$ cat src/rtl/sevga_pkg.sv
// Shared types for the sevga VRAM path.
//   ADDR_W / DATA_W : VRAM address and data widths
//   vram_wr_t       : one buffered byte write (address + data)
//   wq_state_t      : write-queue drain sequencer states
package sevga_pkg;

  localparam int ADDR_W = 15;
  localparam int DATA_W = 8;

  typedef struct packed {
    logic [ADDR_W-1:0] addr;
    logic [DATA_W-1:0] data;
  } vram_wr_t;

  typedef enum logic [1:0] {
    WQ_IDLE   = 2'd0,
    WQ_STROBE = 2'd1,
    WQ_HOLD   = 2'd2
  } wq_state_t;

endpackage

$ cat src/rtl/vram_wq_fifo.sv
// Small circular FIFO of pending VRAM writes.
//   pixClk, nReset : clock, asynchronous active-low reset
//   push           : append wrEntry at the tail (caller guarantees room or a same-edge pop)
//   pop            : drop the head entry (caller guarantees level > 0)
//   overwrite      : replace the newest entry with wrEntry (ignored when push is set)
//   headEntry      : oldest entry, valid when level > 0
//   newestAddr     : address of the newest entry, valid when level > 0
//   level, full    : occupancy, and level == DEPTH
module vram_wq_fifo
  import sevga_pkg::*;
#(
  parameter  int DEPTH = 4,
  localparam int PTR_W = $clog2(DEPTH),
  localparam int LVL_W = PTR_W + 1
) (
  input  logic              pixClk,
  input  logic              nReset,
  input  logic              push,
  input  logic              pop,
  input  logic              overwrite,
  input  vram_wr_t          wrEntry,
  output vram_wr_t          headEntry,
  output logic [ADDR_W-1:0] newestAddr,
  output logic [LVL_W-1:0]  level,
  output logic              full
);

  vram_wr_t           mem [DEPTH];
  logic [PTR_W-1:0]   rdPtr;
  logic [PTR_W-1:0]   wrPtr;
  logic [PTR_W-1:0]   newestPtr;

  // DEPTH is a power of two, so pointer arithmetic wraps modulo DEPTH on its own.
  assign newestPtr  = wrPtr - PTR_W'(1);
  assign headEntry  = mem[rdPtr];
  assign newestAddr = mem[newestPtr].addr;
  assign full       = (level == LVL_W'(DEPTH));

  // NOTE: sequential state is assigned with <= so every flop samples pre-edge values.
  always_ff @(posedge pixClk or negedge nReset) begin
    if (!nReset) begin
      rdPtr <= '0;
      wrPtr <= '0;
      level <= '0;
    end else begin
      if (push) wrPtr <= wrPtr + PTR_W'(1);
      if (pop)  rdPtr <= rdPtr + PTR_W'(1);
      case ({push, pop})
        2'b10:   level <= level + LVL_W'(1);
        2'b01:   level <= level - LVL_W'(1);
        default: level <= level;
      endcase
    end
  end

  // NOTE: storage has no reset; contents are only read behind a nonzero level.
  always_ff @(posedge pixClk) begin
    if (push)           mem[wrPtr]     <= wrEntry;
    else if (overwrite) mem[newestPtr] <= wrEntry;
  end

endmodule

$ cat src/rtl/vram_write_queue.sv
// Receiving end of the CPU-snoop -> VRAM write path. Buffers byte writes and
// drains one per 8-pixel fetch sequence in the write slot, when video is idle.
//   pixClk, nReset        : pixel clock, asynchronous active-low reset
//   seq, vidBusy          : fetch sequence position and video bus ownership
//   wrReq, wrAddr, wrData : one-cycle push from the snoop logic
//   vramAddr, vramDataOut : address/data of the write in progress
//   vramDrive             : this block owns the VRAM addr/data bus
//   nvramWEpre            : active-low write strobe (ORed with pixClk at top level)
//   level                 : FIFO occupancy
//   overflow, clrOverflow : sticky dropped-push flag and its synchronous clear
// ADDR_W and DATA_W come from sevga_pkg.
module vram_write_queue
  import sevga_pkg::*;
#(
  parameter  int         DEPTH      = 4,
  parameter  logic [2:0] WRITE_SLOT = 3'd4,
  parameter  bit         COALESCE   = 1'b1,
  localparam int         LVL_W      = $clog2(DEPTH) + 1
) (
  input  logic              pixClk,
  input  logic              nReset,
  input  logic [2:0]        seq,
  input  logic              vidBusy,
  input  logic              wrReq,
  input  logic [ADDR_W-1:0] wrAddr,
  input  logic [DATA_W-1:0] wrData,
  output logic [ADDR_W-1:0] vramAddr,
  output logic [DATA_W-1:0] vramDataOut,
  output logic              vramDrive,
  output logic              nvramWEpre,
  output logic [LVL_W-1:0]  level,
  output logic              overflow,
  input  logic              clrOverflow
);

  wq_state_t         state;
  vram_wr_t          wrEntry;
  vram_wr_t          headEntry;
  logic [ADDR_W-1:0] newestAddr;
  logic              full;
  logic              popNow;
  logic              newestPopped;
  logic              coalesceHit;
  logic              pushNow;
  logic              dropNow;

  assign wrEntry = '{addr: wrAddr, data: wrData};

  // A drain starts only from IDLE, so at most one strobe fits in each sequence.
  assign popNow = (state == WQ_IDLE) && (seq == WRITE_SLOT) && !vidBusy && (level != '0);

  // When the only entry leaves on this edge it is already committed to VRAM;
  // a matching push must become a new entry rather than vanish with it.
  assign newestPopped = popNow && (level == LVL_W'(1));
  assign coalesceHit  = COALESCE && wrReq && (level != '0) &&
                        (wrAddr == newestAddr) && !newestPopped;

  assign pushNow = wrReq && !coalesceHit && (!full || popNow);
  assign dropNow = wrReq && !coalesceHit && full && !popNow;

  vram_wq_fifo #(
    .DEPTH (DEPTH)
  ) u_fifo (
    .pixClk     (pixClk),
    .nReset     (nReset),
    .push       (pushNow),
    .pop        (popNow),
    .overwrite  (coalesceHit),
    .wrEntry    (wrEntry),
    .headEntry  (headEntry),
    .newestAddr (newestAddr),
    .level      (level),
    .full       (full)
  );

  always_ff @(posedge pixClk or negedge nReset) begin
    if (!nReset) begin
      state       <= WQ_IDLE;
      vramAddr    <= '0;
      vramDataOut <= '0;
      vramDrive   <= 1'b0;
      nvramWEpre  <= 1'b1;
    end else begin
      case (state)
        WQ_IDLE: begin
          if (popNow) begin
            vramAddr    <= headEntry.addr;
            vramDataOut <= headEntry.data;
            vramDrive   <= 1'b1;
            nvramWEpre  <= 1'b0;
            state       <= WQ_STROBE;
          end
        end
        // Strobe rises here while address/data stay driven for one hold cycle.
        WQ_STROBE: begin
          nvramWEpre <= 1'b1;
          state      <= WQ_HOLD;
        end
        WQ_HOLD: begin
          vramDrive <= 1'b0;
          state     <= WQ_IDLE;
        end
        default: begin
          vramDrive  <= 1'b0;
          nvramWEpre <= 1'b1;
          state      <= WQ_IDLE;
        end
      endcase
    end
  end

  // A dropped push on the same edge as a clear leaves the flag set.
  always_ff @(posedge pixClk or negedge nReset) begin
    if (!nReset)          overflow <= 1'b0;
    else if (dropNow)     overflow <= 1'b1;
    else if (clrOverflow) overflow <= 1'b0;
  end

endmodule

$ cat config.mk
export PLATFORM = ihp-sg13g2
export DESIGN_NAME = vram_write_queue
export DESIGN_NICKNAME = d
export VERILOG_FILES = /design/src/rtl/sevga_pkg.sv /design/src/rtl/vram_wq_fifo.sv /design/src/rtl/vram_write_queue.sv
export SDC_FILE = /design/constraint.sdc
export NUM_CORES = 1
export LEC_CHECK = 0
export BUFFER_PORTS_ARGS = -buffer_cell sg13g2_buf_4
export CORE_ASPECT_RATIO = 1.75
export CORE_MARGIN = 30
export CORE_UTILIZATION = 30
export CTS_CLUSTER_DIAMETER = 120
export DETAILED_ROUTE_END_ITERATION = 10
export PLACE_DENSITY = 0.52
export SLEW_MARGIN = 20
export SYNTH_ARGS = -nofsm -noshare
export SYNTH_HDL_FRONTEND = slang
export SYNTH_SLANG_ARGS = --single-unit
$ cat constraint.sdc
create_clock -name pixClk -period 2.15 [get_ports pixClk]
set_input_delay 0.215 -clock pixClk [delete_from_list [all_inputs] [get_ports pixClk]]
set_output_delay 0.215 -clock pixClk [all_outputs]
set_load 0.03 [all_outputs]
$ cat ihp-sg13g2_excerpts/config.mk
# Some lines of ihp-sg13g2/config.mk
# A value set with ?= is a default, which the design's own settings replace.
export DONT_USE_CELLS += \
sg13g2_lgcp_1 \
sg13g2_sighold \
sg13g2_slgcp_1 \
sg13g2_dfrbp_2
export MIN_ROUTING_LAYER    ?= Metal2
export MAX_ROUTING_LAYER    ?= Metal5
$ cat ihp-sg13g2_excerpts/tech.lef
# Some lines of ihp-sg13g2/lef/sg13g2_tech.lef
LAYER Metal1
  TYPE ROUTING ;
  DIRECTION HORIZONTAL ;
  PITCH 0.42 ;
  WIDTH 0.16 ;
END Metal1
LAYER Metal2
  TYPE ROUTING ;
  DIRECTION VERTICAL ;
  PITCH 0.48 ;
  WIDTH 0.20 ;
END Metal2
LAYER Metal3
  TYPE ROUTING ;
  DIRECTION HORIZONTAL ;
  PITCH 0.42 ;
  WIDTH 0.20 ;
END Metal3
LAYER Metal4
  TYPE ROUTING ;
  DIRECTION VERTICAL ;
  PITCH 0.48 ;
  WIDTH 0.20 ;
END Metal4
LAYER Metal5
  TYPE ROUTING ;
  DIRECTION HORIZONTAL ;
  PITCH 0.42 ;
  WIDTH 0.20 ;
END Metal5
# Some lines of ihp-sg13g2/lef/sg13g2_stdcell.lef
SITE CoreSite
  CLASS CORE ;
  SIZE 0.48 BY 3.78 ;
END CoreSite
$ cat ihp-sg13g2_excerpts/setRC.tcl
# Some lines of ihp-sg13g2/setRC.tcl
# kohm/um and pF/um, for estimates until the routed wires are extracted.
set_layer_rc -layer Metal2 -resistance 2.53519E-03 -capacitance 1.69121E-04
set_layer_rc -layer Metal3 -resistance 1.54329E-03 -capacitance 1.82832E-04
set_layer_rc -layer Metal4 -resistance 6.31424E-04 -capacitance 1.66454E-04
set_layer_rc -layer Metal5 -resistance 6.84051E-04 -capacitance 8.57431E-05
set_wire_rc -signal -resistance 2.07259E-03 -capacitance 1.73072E-04
set_wire_rc -clock -resistance 2.48603E-03 -capacitance 1.44812E-04
$ cat ihp-sg13g2_excerpts/cells.lib
/* Excerpt of the cell library that the flow read, with its values unchanged. It holds, for a
   selection of cell families, the type with the most instances after synthesis of the first run. It
   also covers part of the worst setup path after layout of the first run. Some of that path's arcs
   have their delay table, in full. Where several tables fit an arc's edges, the slowest sets its
   delay; tables that set no delay on this path are left out. Other cells, attributes and tables are
   omitted. */
/* ihp-sg13g2/lib/sg13g2_stdcell_typ_1p20V_25C.lib */
library (sg13g2_stdcell_typ_1p20V_25C) {
  delay_model : table_lookup;
  capacitive_load_unit (1,pf);
  leakage_power_unit : "1pW";
  time_unit : "1ns";
  voltage_unit : "1V";
  nom_temperature : 25;
  nom_voltage : 1.2;
  operating_conditions (sg13g2_stdcell_typ_1p20V_25C) {
    process : 1;
    temperature : 25;
    voltage : 1.2;
  }
  lu_table_template (TIMING_DELAY_7x7ds1) {
    variable_1 : input_net_transition;
    variable_2 : total_output_net_capacitance;
  }
  cell (sg13g2_buf_1) {
    area : 7.2576;
    cell_leakage_power : 110.317;
    pin (X) {
      direction : "output";
      function : "A";
    }
    pin (A) {
      direction : "input";
      capacitance : 0.00226339;
    }
  }
  cell (sg13g2_buf_2) {
    area : 9.072;
    pin (X) {
      direction : "output";
      function : "A";
      timing () {
        related_pin : "A";
        timing_sense : positive_unate;
        timing_type : combinational;
        cell_rise (TIMING_DELAY_7x7ds1) {
          index_1 ("0.0186, 0.0966, 0.174, 0.3294, 0.6408, 1.263, 2.5074");
          index_2 ("0.001, 0.0468, 0.078, 0.1296, 0.216, 0.36, 0.6");
          values ( \
            "0.0560683, 0.126202, 0.169967, 0.241918, 0.362315, 0.562233, 0.895548", \
            "0.0935084, 0.164723, 0.20844, 0.280341, 0.400506, 0.601202, 0.934418", \
            "0.117733, 0.190429, 0.234213, 0.306203, 0.42641, 0.626761, 0.960431", \
            "0.152792, 0.229717, 0.272788, 0.344359, 0.46425, 0.664215, 0.997503", \
            "0.200937, 0.287749, 0.330368, 0.401223, 0.520785, 0.719891, 1.05289", \
            "0.26609, 0.368462, 0.411913, 0.48229, 0.601108, 0.800279, 1.13212", \
            "0.354724, 0.48041, 0.528316, 0.600564, 0.719995, 0.917843, 1.24889" \
          );
        }
      }
    }
    pin (A) {
      direction : "input";
      capacitance : 0.00261926;
    }
  }
  cell (sg13g2_dfrbpq_1) {
    area : 48.9888;
    cell_leakage_power : 510.516;
    pin (Q) {
      direction : "output";
      function : "IQ";
    }
    pin (CLK) {
      direction : "input";
      capacitance : 0.00276968;
    }
    pin (D) {
      direction : "input";
      capacitance : 0.00141962;
    }
    pin (RESET_B) {
      direction : "input";
      capacitance : 0.00508666;
    }
    ff (IQ,IQN) {
      clear : "RESET_B'";
      clocked_on : "CLK";
      next_state : "D";
    }
  }
  cell (sg13g2_mux2_1) {
    area : 18.144;
    cell_leakage_power : 246.339;
    pin (X) {
      direction : "output";
      function : "(!S*A0)+(S*A1)";
      timing () {
        related_pin : "S";
        timing_sense : negative_unate;
        timing_type : combinational;
        when : "(A0 * !A1)";
        cell_fall (TIMING_DELAY_7x7ds1) {
          index_1 ("0.0186, 0.0966, 0.174, 0.3294, 0.6408, 1.263, 2.5074");
          index_2 ("0.001, 0.0234, 0.039, 0.0648, 0.108, 0.18, 0.3");
          values ( \
            "0.138607, 0.204684, 0.240811, 0.299048, 0.395457, 0.555442, 0.821987", \
            "0.171992, 0.237997, 0.274246, 0.332492, 0.428918, 0.58914, 0.855724", \
            "0.193266, 0.259153, 0.295551, 0.353757, 0.450214, 0.610351, 0.876965", \
            "0.223782, 0.289763, 0.326061, 0.384371, 0.480781, 0.640974, 0.90745", \
            "0.268417, 0.334422, 0.370815, 0.429111, 0.525507, 0.685743, 0.952196", \
            "0.330238, 0.396961, 0.433315, 0.491585, 0.588106, 0.748273, 1.01484", \
            "0.412935, 0.481315, 0.517845, 0.576458, 0.672935, 0.833431, 1.0999" \
          );
        }
      }
    }
    pin (A0) {
      direction : "input";
      capacitance : 0.00278055;
    }
    pin (A1) {
      direction : "input";
      capacitance : 0.00288461;
    }
    pin (S) {
      direction : "input";
      capacitance : 0.00505031;
    }
  }
  cell (sg13g2_nand4_1) {
    area : 10.8864;
    pin (Y) {
      direction : "output";
      function : "!(A*B*C*D)";
      timing () {
        related_pin : "C";
        timing_sense : negative_unate;
        timing_type : combinational;
        cell_fall (TIMING_DELAY_7x7ds1) {
          index_1 ("0.0186, 0.0966, 0.174, 0.3294, 0.6408, 1.263, 2.5074");
          index_2 ("0.001, 0.0234, 0.039, 0.0648, 0.108, 0.18, 0.3");
          values ( \
            "0.0791897, 0.257114, 0.379621, 0.581898, 0.920276, 1.48483, 2.42468", \
            "0.10484, 0.287102, 0.410026, 0.612881, 0.951772, 1.51633, 2.45636", \
            "0.122763, 0.31317, 0.436788, 0.639716, 0.978718, 1.5433, 2.48382", \
            "0.149237, 0.359991, 0.487556, 0.692292, 1.03187, 1.59691, 2.53813", \
            "0.184844, 0.43981, 0.57861, 0.793643, 1.13878, 1.70466, 2.64554", \
            "0.231357, 0.56474, 0.728882, 0.968928, 1.3381, 1.91894, 2.86522", \
            "0.305536, 0.750595, 0.96008, 1.24848, 1.67121, 2.30329, 3.28792" \
          );
        }
      }
    }
    pin (A) {
      direction : "input";
      capacitance : 0.00287103;
    }
    pin (B) {
      direction : "input";
      capacitance : 0.00301034;
    }
    pin (C) {
      direction : "input";
      capacitance : 0.00302907;
    }
    pin (D) {
      direction : "input";
      capacitance : 0.00299934;
    }
  }
  cell (sg13g2_nor2_1) {
    area : 7.2576;
    cell_leakage_power : 82.9235;
    pin (Y) {
      direction : "output";
      function : "!(A+B)";
    }
    pin (A) {
      direction : "input";
      capacitance : 0.00304068;
    }
    pin (B) {
      direction : "input";
      capacitance : 0.00291906;
    }
  }
  cell (sg13g2_xnor2_1) {
    area : 14.5152;
    cell_leakage_power : 194.767;
    pin (Y) {
      direction : "output";
      function : "!(A^B)";
    }
    pin (A) {
      direction : "input";
      capacitance : 0.00562179;
    }
    pin (B) {
      direction : "input";
      capacitance : 0.00508831;
    }
  }
}
# The excerpt's cells in the synthesized netlist of the first run
[synth_cells_by_type] lib_cell="dfrbpq_1" count=127 total_area_um2=6221.6
[synth_cells_by_type] lib_cell="mux2_1" count=123 total_area_um2=2231.7
[synth_cells_by_type] lib_cell="xnor2_1" count=22 total_area_um2=319.3
[synth_cells_by_type] lib_cell="buf_1" count=18 total_area_um2=130.6
[synth_cells_by_type] lib_cell="nor2_1" count=8 total_area_um2=58.1
[synth_cells_by_type] lib_cell="nand4_1" count=7 total_area_um2=76.2
[synth_cells_by_type] lib_cell="buf_2" count=5 total_area_um2=45.4
[synth_cells_by_type] lib_cell="other types (21)" count=105 total_area_um2=2282.5
[synth_cells_by_type] lib_cell="all cells" count=415 total_area_um2=11365.4

# Slew, load and delay along the final worst setup path of the first run
# With extracted wires. A load is pins plus wire; the timer also models wire resistance, so a delay can differ from the table's value at that load.
[layout_launch] path_kind="flip-flop to flip-flop" launch_clk_at_ns=0.3648
[layout_path_arcs] lib_cell="dfrbpq_1" arc="CLK to Q" edge_in_out="rise to rise" input_wire_delay_ns=0.0000 in_slew_ns=0.0252 load_cap_pF=0.0159 cell_delay_ns=0.2027 t_out_ns=0.5676
[layout_path_arcs] lib_cell="buf_2" arc="A to X" edge_in_out="rise to rise" input_wire_delay_ns=0.0002 in_slew_ns=0.0726 load_cap_pF=0.0658 cell_delay_ns=0.1777 t_out_ns=0.7455
[layout_path_arcs] lib_cell="buf_1" arc="A to X" edge_in_out="rise to rise" input_wire_delay_ns=0.0008 in_slew_ns=0.1398 load_cap_pF=0.0220 cell_delay_ns=0.1568 t_out_ns=0.9030
[layout_path_arcs] lib_cell="mux4_1" arc="S1 to X" edge_in_out="rise to fall" input_wire_delay_ns=0.0002 in_slew_ns=0.0976 load_cap_pF=0.0068 cell_delay_ns=0.1622 t_out_ns=1.0654
[layout_path_arcs] lib_cell="xnor2_1" arc="B to Y" edge_in_out="fall to rise" input_wire_delay_ns=0.0001 in_slew_ns=0.0482 load_cap_pF=0.0105 cell_delay_ns=0.1153 t_out_ns=1.1808
[layout_path_arcs] lib_cell="and4_1" arc="C to X" edge_in_out="rise to rise" input_wire_delay_ns=0.0002 in_slew_ns=0.1145 load_cap_pF=0.0074 cell_delay_ns=0.1928 t_out_ns=1.3738
[layout_path_arcs] lib_cell="nand4_1" arc="C to Y" edge_in_out="rise to fall" input_wire_delay_ns=0.0000 in_slew_ns=0.0542 load_cap_pF=0.0160 cell_delay_ns=0.2109 t_out_ns=1.5848
[layout_path_arcs] lib_cell="mux2_1" arc="S to X" edge_in_out="fall to rise" input_wire_delay_ns=0.0001 in_slew_ns=0.2132 load_cap_pF=0.0559 cell_delay_ns=0.3362 t_out_ns=1.9211
[layout_path_arcs] lib_cell="buf_8" arc="A to X" edge_in_out="rise to rise" input_wire_delay_ns=0.0005 in_slew_ns=0.2333 load_cap_pF=0.0641 cell_delay_ns=0.1577 t_out_ns=2.0793
[layout_path_arcs] lib_cell="mux2_1" arc="S to X" edge_in_out="rise to fall" input_wire_delay_ns=0.0010 in_slew_ns=0.0512 load_cap_pF=0.0042 cell_delay_ns=0.1619 t_out_ns=2.2422
[layout_capture] t_arrival_ns=2.2423 t_required_ns=2.3971 slack_ns=0.1549

==> impl_metrics.ini, run 1 <==
[run_status]
status = complete, but fails checks
violations = fanout limit

[route]
firstDrtPassIters = 4
drt-total-wl_mm = 22.6
drt_iter0_drc = 183
top_layer = Metal4
drtAntennaViolNets = 0
vias = 3799
wl_per_cell_um = 36.0
drt-metal2-wl_mm = 13.2
drc_errors = 0
via_per_inst = 6.06
wl_metal4_um = 417
wl_metal3_mm = 8.97

[critical_path]
crit_type = reg -> reg
critPathTopFamily = multiplexers
required_ps = 2400
cpMostUsedCell = mux2_1
critPathMaxStageDelay_ps = 340
crit_fanout = 8
cpMaxStageDelayCell = mux2_1
cp.arrival_ps = 2240
path_cells = buf_2, buf_1, mux4_1, xnor2_1, and4_1, nand4_1, mux2_1, buf_8, mux2_1
cp-end-kind = register
worst-path-buf-inv = 3
start_kind = register

[power_and_ir_drop]
power_frac_seq_pct = 45.2
p_leak_nw = 1570
powerDensity_nw_per_um2 = 829
power_switching_share_pct = 23.4
clkPwrFrac_pct = 26.1
pwr-share-comb_pct = 28.8
switching_power_mw = 2.78
power.total_mw = 11.9
power.internal_mw = 9.11
ir_drop_uv = 7980

[logic_synthesis]
synthMuxAreaShare_pct = 31.7
ys_ff_latch = 127
synth-compound-area-share_pct = 1.05
ys_types = 28
synth-seq-area-share_pct = 54.7
ys_warn_count = 1
synth_top_area_share_pct = 54.7
netlist_area_um2 = 11400
synth_largest_area_cell = dfrbpq_1
avgSynthCellArea_um2 = 27.4
synth.area.top_cells = dfrbpq_1 55%, mux2_1 20%, mux4_1 12%
synth_xor_area_share_pct = 2.94
synthSimpleGateAreaFrac_pct = 4.13
synth_comb_area_leader = multiplexers
syn_inst = 415
synth-main-ff-cell = dfrbpq_1

[sta]
tns_ps = 0
slew_viol_final = 0
finClkSkew_ps = 10.4
layout_min_cycle_time_ps = 2000
setup_ws_ps = 155
min_period_over_period_pct = 92.8
rsz0062_at_grt = no
drv_fanout = 1
setup_viol = 0
max_freq_mhz = 501
finalHoldViolCount = 0
slew_headroom_pct = 84.8
tightest_slew_ps = 382

[floorplan]
design.core.area_um2 = 37800
well_tap_count = 0
die_h_um = 317
die_w_um = 207
dieArea_um2 = 65800
start_util_pct = 30.1
row_count = 68
num_io_pins = 60

[final_layout]
area_growth_pct = 26.3
antenna_cells = 0
fin_area_um2 = 14400
nets = 659
drive_above_1_share_pct = 20.4

[place]
pre_cts_slack_ps = 75.9
dp_hpwl_mm = 16.9
place_congestion = 0.479
portBuffers = 59
place_area_um2 = 12800

[clock_network]
clock_path_buffers = 3
cts_made_buffers = 49
clock_latency_ps = 370
cts_tree = done
htree_levels = 5
cts_root_buf = buf_8
cts_sinks = 127
cts.clk_slew.worst_paths_ps = 30

[grt]
grt_overflow_total = 0
grt_pass1_wl_mm = 33.3
antenna_found_initial = 0
grt_pass1_vias = 4174
grt_max_degree = 17
track_usage_pct = 4.69

[flow_run]
max_cap_violations = 0

[min_path]
hold_class = in -> reg
final cells by class:
class / instances / area, um2
fillers: 2294 / 23400
flip-flops and latches: 127 / 6220
multi-input cells: 242 / 4530
clock buffers: 49 / 1500
repair buffers: 108 / 1380
tie cells: 92 / 668
inverters: 8 / 43.5
clock inverters: 1 / 5.44
state kept, by name, summed over array words and instances, names as in the netlist:
signal        cells
u_fifo.rdPtr      2
vramAddr         15
vramDrive         1
vramDataOut       8
u_fifo.wrPtr      2
overflow          1
u_fifo.mem       92
u_fifo.level      3
state             2
nvramWEpre        1
kinds of logic (layout without fill, tap and decap cells):
logic type,Yosys count,in the layout
AOI/OAI and AO/OA,12,12
xor gates and xnor gates,23,23
DFF,127,127
muxes,159,159
and+or+nand+nor,48,48
other,1,92
buffers and inverters,45,166
per-layer routing:
| metal | up-vias | global-route usage, % |
|---|---|---|
| Metal5 | - | 0 |
| Metal1 | 2003 | - |
| Metal3 | 50 | 6.60 |
| Metal4 | 0 | 0.118 |
| Metal2 | 1746 | 12.6 |
timing repair:
action | CTS | global route
endpoints found under the hold margin | 0 | 2
hold buffers | 0 | 2
setup buffers | 0 | 0
setup endpoints to repair | 0 | 17
resized for setup | 0 | 2
cells in the mapped netlist, types with 5 or more instances:
| cell type | number |
|---|---|
| buf_1 | 18 |
| mux4_1 | 36 |
| inv_1 | 8 |
| mux2_1 | 123 |
| dfrbpq_1 | 127 |
| buf_8 | 7 |
| buf_2 | 5 |
| and4_1 | 5 |
| a21oi_1 | 5 |
| xnor2_1 | 22 |
| o21ai_1 | 5 |
| nand4_1 | 7 |
| nor2_1 | 8 |
power by group through the flow:
stage	sequential [mW]	clock (mW)	combinational, mW
floorplan	5.36	0	2.55
global placement	5.40	0	3.43
detailed placement	5.42	0	3.45
CTS	5.40	3.14	3.48
global route	5.50	3.26	3.67
finish	5.37	3.10	3.42
cell usage in the layout (no fill, tap or decap), types with 2 or more instances in the layout:
| cell | instances |
|---|---|
| a221oi_1 | 2 |
| dlygate4sd3_1 | 2 |
| buf_4 | 60 |
| buf_16 | 16 |
| nand4_1 | 7 |
| o21ai_1 | 5 |
| inv_1 | 9 |
| buf_8 | 41 |
| mux4_1 | 36 |
| nor2_1 | 8 |
| dfrbpq_1 | 127 |
| nor2b_1 | 3 |
| tiehi | 92 |
| nand2b_1 | 4 |
| xnor2_1 | 22 |
| and4_1 | 5 |
| mux2_1 | 122 |
| nor3_1 | 4 |
| nand2_1 | 3 |
| a21oi_1 | 5 |
| or2_1 | 3 |
| and2_1 | 3 |
| and3_1 | 3 |
| nand3_1 | 3 |
| buf_2 | 9 |
| buf_1 | 29 |
path summary, 6_finish.rpt:
kind / from / to / slack, ps / cells after the start
min in group asynchronous: nReset / vramAddr[3] / 70 / 1
max in group asynchronous: nReset / vramAddr[7] / 1490 / 3
max reg2reg: u_fifo.wrPtr[1] / u_fifo.mem[0][1] / 150 / 9
max: u_fifo.wrPtr[1] / u_fifo.mem[0][1] / 150 / 9
min reg2reg: state[1] / state[1] / 270 / 1
min: wrData[3] / u_fifo.mem[1][3] / 50 / 2
through the flow:
step | utilization (%) | hold slack (ps) | cells
CTS | 37.9 | 22.2 | 625
floorplan | - | 242 | 506
finish | 38.0 | 49.9 | 627
global placement | 33.9 | 253 | 575
global route | 38.0 | 1.16 | 627
detailed placement | 33.9 | 262 | 575
No activity file was read; power rests on OpenSTA's default activity.
==> run 2, diff against run 1 <==
Settings changed: PLACE_DENSITY 0.52 to 0.5, SYNTH_HIERARCHICAL set to 1.
==> impl_metrics.ini, run 2 <==
[floorplan]
design.core.area_um2 = 52500
num_io_pins = 60
row_count = 80
die_h_um = 365
start_util_pct = 30.3
die_w_um = 234
dieArea_um2 = 85400
well_tap_count = 0

[logic_synthesis]
synth.most_common_cell = dfrbpq_1
synth-main-ff-cell = dfrbpq_1
synth.area.top_cells = dfrbpq_1 39%, mux4_1 9.1%, a221oi_1 8.4%
avgSynthCellArea_um2 = 16.7
synth_top_area_share_pct = 39.1
synth-seq-area-share_pct = 39.1
syn_inst = 952
synth_largest_area_cell = dfrbpq_1
ys_types = 32
ys_ff_latch = 127
netlist_area_um2 = 15900
ys_warn_count = 4
synth_common_cells = 127 x dfrbpq_1, 119 x o21ai_1, 92 x a221oi_1

[route]
drt-total-wl_mm = 45.2
wl_per_cell_um = 35.2
vias = 8457
drc_errors = 0
firstDrtPassIters = 5
drtAntennaViolNets = 0
drt_iter0_drc = 728
via_per_inst = 6.57

[clock_network]
htree_levels = 5
cts_tree = done
clock_path_buffers = 3
cts.clk_slew.worst_paths_ps = 20
cts_made_buffers = 49
cts_root_buf = buf_16
ctsHoldBuffers = 0
cts_sinks = 127
clock_latency_ps = 300

[final_layout]
fin_area_um2 = 21500
final_common_cell = buf_1
drive_above_1_share_pct = 17.6
reg_top3 = u_fifo/mem x92, vramAddr x15, vramDataOut x8
num-fill-cells = 3251
final_cell_mix = 136 x buf_1, 125 x dfrbpq_1, 119 x o21ai_1
antenna_cells = 0
nets = 1319
largest_reg_flops = 92
area_growth_pct = 34.9
fin_cells = 1287
top_register = u_fifo/mem

[grt]
grt_max_degree = 17
grt_pass1_wl_mm = 66.4
grt_overflow_total = 0
track_usage_pct = 7.10
antenna_found_initial = 0
grt_pass1_vias = 8287

[sta]
layout_min_cycle_time_ps = 2180
tns_ps = -115
slew_viol_final = 0
finClkSkew_ps = 21.9
hold_slack_ps = 112
max_freq_mhz = 459
slew_headroom_pct = 88.1
drv_fanout = 1
tightest_slew_ps = 298
setup_ws_ps = -29.2
rsz0062_at_grt = yes
min_period_over_period_pct = 101
finalHoldViolCount = 0
setup_viol = 11

[critical_path]
timing.rr.end = u_fifo/mem[3][0]
r2r_cells = 15
start_kind = register
cp.arrival_ps = 2330
timing.reg2reg.setup_slack_ps = -30
crit_end = u_fifo/mem[3][0]
r2r_start = u_fifo/wrPtr[0]
cp-end-kind = register
cp-startpoint = u_fifo/wrPtr[0]
crit_fanout = 7
required_ps = 2310
crit_type = reg -> reg

[run_status]
violations = fanout limit, setup timing
status = complete, but fails checks

[power_and_ir_drop]
power_switching_share_pct = 30.8
p_leak_nw = 2120
switching_power_mw = 5.17
powerDensity_nw_per_um2 = 783
clkPwrFrac_pct = 26.2
power_frac_seq_pct = 32.5
pwr-share-comb_pct = 41.3
ir_drop_uv = 7660
power.internal_mw = 11.6

[min_path]
hold_class = in -> async

[place]
place_congestion = 0.510
dp_cells = 1219
pre_cts_slack_ps = -148
place_area_um2 = 18400
portBuffers = 59
dp_hpwl_mm = 35.3

[flow_run]
max_cap_violations = 0
run 2: changes by cell type after synthesis, moves of 20 or more:
cell	delta
or2_1	+45
a221oi_1	+90
nand2b_1	+68
buf_2	+51
o21ai_1	+114
inv_1	+41
and3_1	+20
a22oi_1	+47
nor2_1	+21
mux2_1	-103
and2_1	+68
nor2b_1	+69
run 2: power by group through the flow:
stage,clock [mW],sequential [mW],combinational (mW)
final,4.40,5.46,6.94
after global routing,4.56,5.58,7.53
after CTS,4.45,5.47,6.62
after detailed placement,0,5.48,6.48
after global placement,0,5.49,6.45
after floorplan,0,5.46,4.15
run 2: worst max-delay path, cell delays in order, from the launching register on:
cell and delay [ps]:
dfrbpq_2 200, buf_2 100, mux4_1 250, xor2_1 120, nor4_1 180, buf_2 120
nand2_1 70, nor4_2 180, nor2_2 100, buf_1 90, nand2b_2 110, mux2_2 160
buf_8 100, buf_16 80, buf_1 70, a221oi_1 120
run 2: final cells by class:
type / instances / area (um2) / share of cell area (%)
clock inverter: 1 / 5.44 / 0.0254
clock buffer: 49 / 2220 / 10.4
timing repair buffer: 289 / 3750 / 17.5
sequential: 127 / 6230 / 29.0
inverter: 51 / 285 / 1.33
multi-input combinational: 678 / 8300 / 38.7
tie: 92 / 668 / 3.11
run 2: repair_timing:
action	4_1_cts	5_1_grt
setup buffers	3	16
setup endpoints to repair	96	96
pin swaps	6	68
gates resized for setup	25	69
run 2: worst min-delay path by stage:
stage / start / end / slack [ps]
6_report: nReset / vramDataOut[0] / 110
5_1_grt: nReset / vramDataOut[0] / 30
4_1_cts: nReset / vramDataOut[0] / 70
3_5_place_dp: state[1] / state[1] / 260
3_3_place_gp: state[1] / state[1] / 260
2_1_floorplan: state[1] / state[1] / 250
run 2: kinds of logic (layout without fill, tap and decap cells):
family / after synthesis / in the layout / synth area share, %
multiplexers: 63 / 63 / 12.0
flip-flops: 127 / 127 / 39.1
AND/OR/NAND/NOR: 334 / 334 / 19.5
other: 1 / 92 / 0.0456
XOR/XNOR: 22 / 22 / 2.01
buffers and inverters: 146 / 390 / 8.89
AO/OA/AOI/OAI: 259 / 259 / 18.4
run 2: through the flow:
step	utilization, %	power [mW]
2_1_floorplan	-	9.62
3_3_place_gp	35.0	11.9
3_5_place_dp	35.0	12.0
4_1_cts	39.5	16.5
5_1_grt	40.8	17.7
6_report	40.8	16.8
run 2: per-layer routing:
metal / wire length, um / part of all wire (%) / track usage [%] / vias to the layer above
Metal1: - / - / - / 4185
Metal2: 26200 / 58 / 19.6 / 3973
Metal3: 16900 / 37 / 9.45 / 299
Metal4: 2140 / 4.7 / 0.439 / 0
Metal5: 0 / 0 / 0 / -
==> run 3, diff against run 2 <==
Settings changed: MAX_ROUTING_LAYER set to Metal4.
==> impl_metrics.ini, run 3 (synthesis results as in run 2) <==
[run_status]
status = complete, but fails checks
violations = fanout limit, setup timing

[sta]
slew_viol_final = 0
layout_min_cycle_time_ps = 2190
min_period_over_period_pct = 102
max_freq_mhz = 456
drv_fanout = 1
slew_headroom_pct = 87.9
tightest_slew_ps = 303
finClkSkew_ps = 18.7
rsz0062_at_grt = yes
setup_viol = 13
finalHoldViolCount = 0
setup_ws_ps = -41.7

[min_path]
hold_class = in -> async

[route]
drt-total-wl_mm = 45.1
vias = 8442
firstDrtPassIters = 5
drt_iter0_drc = 624
wl_per_cell_um = 35.2
drtAntennaViolNets = 0
drc_errors = 0
via_per_inst = 6.58

[grt]
grt_pass1_vias = 8334
grt_pass1_wl_mm = 66.5
antenna_found_initial = 0
grt_max_degree = 17
grt_overflow_total = 0
track_usage_pct = 9.81

[critical_path]
critPathTopFamily = simple AND/OR/NAND/NOR gates
r2r_start = u_fifo/wrPtr[0]
crit_fanout = 7
cp-end-kind = register
path_cells = buf_2, mux4_1, xor2_1, nor4_1, buf_2, nand2_1, nor4_2, nor2_2, buf_1, nand2b_2, mux2_2, buf_8, buf_16, buf_1, a221oi_1
cpMaxStageDelayCell = mux4_1
required_ps = 2310
cp.arrival_ps = 2350
worst-path-buf-inv = 6
timing.reg2reg.setup_slack_ps = -40
crit_type = reg -> reg
start_kind = register
r2r_cells = 15
timing.rr.end = u_fifo/mem[3][0]
critPathMaxStageDelay_ps = 250

[final_layout]
largest_reg_flops = 92
antenna_cells = 0
num-fill-cells = 3249
reg_top3 = u_fifo/mem x92, vramAddr x15, vramDataOut x8
fin_cells = 1283
area_growth_pct = 34.2
nets = 1315
drive_above_1_share_pct = 17.5
final_common_cell = buf_1
top_register = u_fifo/mem
final_cell_mix = 133 x buf_1, 125 x dfrbpq_1, 119 x o21ai_1

[floorplan]
die_w_um = 234
well_tap_count = 0
start_util_pct = 30.3
dieArea_um2 = 85400
design.core.area_um2 = 52500
num_io_pins = 60
die_h_um = 365
row_count = 80

[clock_network]
clock_latency_ps = 300
cts_made_buffers = 49
clock_path_buffers = 3
cts.clk_slew.worst_paths_ps = 20
cts_tree = done
cts_root_buf = buf_16
cts_sinks = 127
htree_levels = 5

[place]
place_congestion = 0.619
dp_cells = 1219
dp_hpwl_mm = 35.3
pre_cts_slack_ps = -148
portBuffers = 59

[flow_run]
max_cap_violations = 0

[power_and_ir_drop]
powerDensity_nw_per_um2 = 784
power.total_mw = 16.7
p_leak_nw = 2120
ir_drop_uv = 7710
## run 3: cell count changes in the layout (fill, tap and decap cells not counted)
cell     change
nor2b_1      +1
buf_4        +2
nor2b_2      -1
buf_2        +3
buf_8        -6
buf_1        -3
## run 3: what timing repair did
| item | 4_1_cts | 5_1_grt |
|---|---|---|
| resized for setup | 25 | 62 |
| endpoints found under the setup margin | 96 | 96 |
| hold buffers | 0 | 0 |
| gates cloned | 0 | 0 |
| pin swaps | 6 | 64 |
| setup buffers | 3 | 12 |
## run 3: through the flow
step / utilization (%) / hold WS, ps / instance area [um2] / setup TNS, ps
after floorplan: - / 248 / 16600 / 0
final: 40.6 / 112 / 21300 / -292
after global placement: 35.0 / 263 / 18400 / -7020
after detailed placement: 35.0 / 263 / 18400 / -8850
after global routing: 40.6 / 31.6 / 21300 / -9800
after CTS: 39.5 / 67.8 / 20800 / 0
## run 3: power by group
part           switching, mW  total, mW  internal [mW]
Combinational           3.37       6.87           3.50
Clock                   1.11       4.41           3.30
Sequential             0.676       5.46           4.78
## run 3: how the worst max path moves through the flow
stage / startpoint / endpoint / cells after the start
final: u_fifo/wrPtr[0] / u_fifo/mem[3][0] / 15
after global routing: u_fifo/wrPtr[1] / u_fifo/mem[1][12] / 14
after CTS: u_fifo/wrPtr[1] / u_fifo/mem[2][8] / 15
after detailed placement: u_fifo/wrPtr[1] / u_fifo/mem[2][17] / 13
after global placement: u_fifo/wrPtr[0] / u_fifo/mem[0][13] / 14
after floorplan: u_fifo/wrPtr[0] / u_fifo/mem[3][10] / 15
## run 3: worst register-to-register path, stage by stage (launching register included)
cell and delay, ps:
dfrbpq_2 200, buf_2 100, mux4_1 250, xor2_1 120, nor4_1 190, buf_2 120
nand2_1 70, nor4_2 190, nor2_2 100, buf_1 80, nand2b_2 110, mux2_2 160
buf_8 100, buf_16 90, buf_1 70, a221oi_1 120
## run 3: layout make-up
| cell class | count | area, um2 | share of cell area (%) |
|---|---|---|---|
| Clock buffer | 49 | 2220 | 10.4 |
| Clock inverter | 1 | 5.44 | 0.0255 |
| Inverter | 51 | 285 | 1.33 |
| Multi-Input combinational cell | 678 | 8290 | 38.9 |
| Sequential cell | 127 | 6230 | 29.2 |
| Tie cell | 92 | 668 | 3.13 |
| Timing Repair Buffer | 285 | 3650 | 17.1 |
## run 3: layer usage
metal   wire length [um]  part of all wire (%)  vias to the layer above  track usage [%]
Metal3             16800                    37                      319             9.46
Metal1                 -                     -                     4165                -
Metal4              2100                   4.7                        0            0.439
Metal5                 0                     0                        -                -
Metal2             26200                    58                     3958             19.6
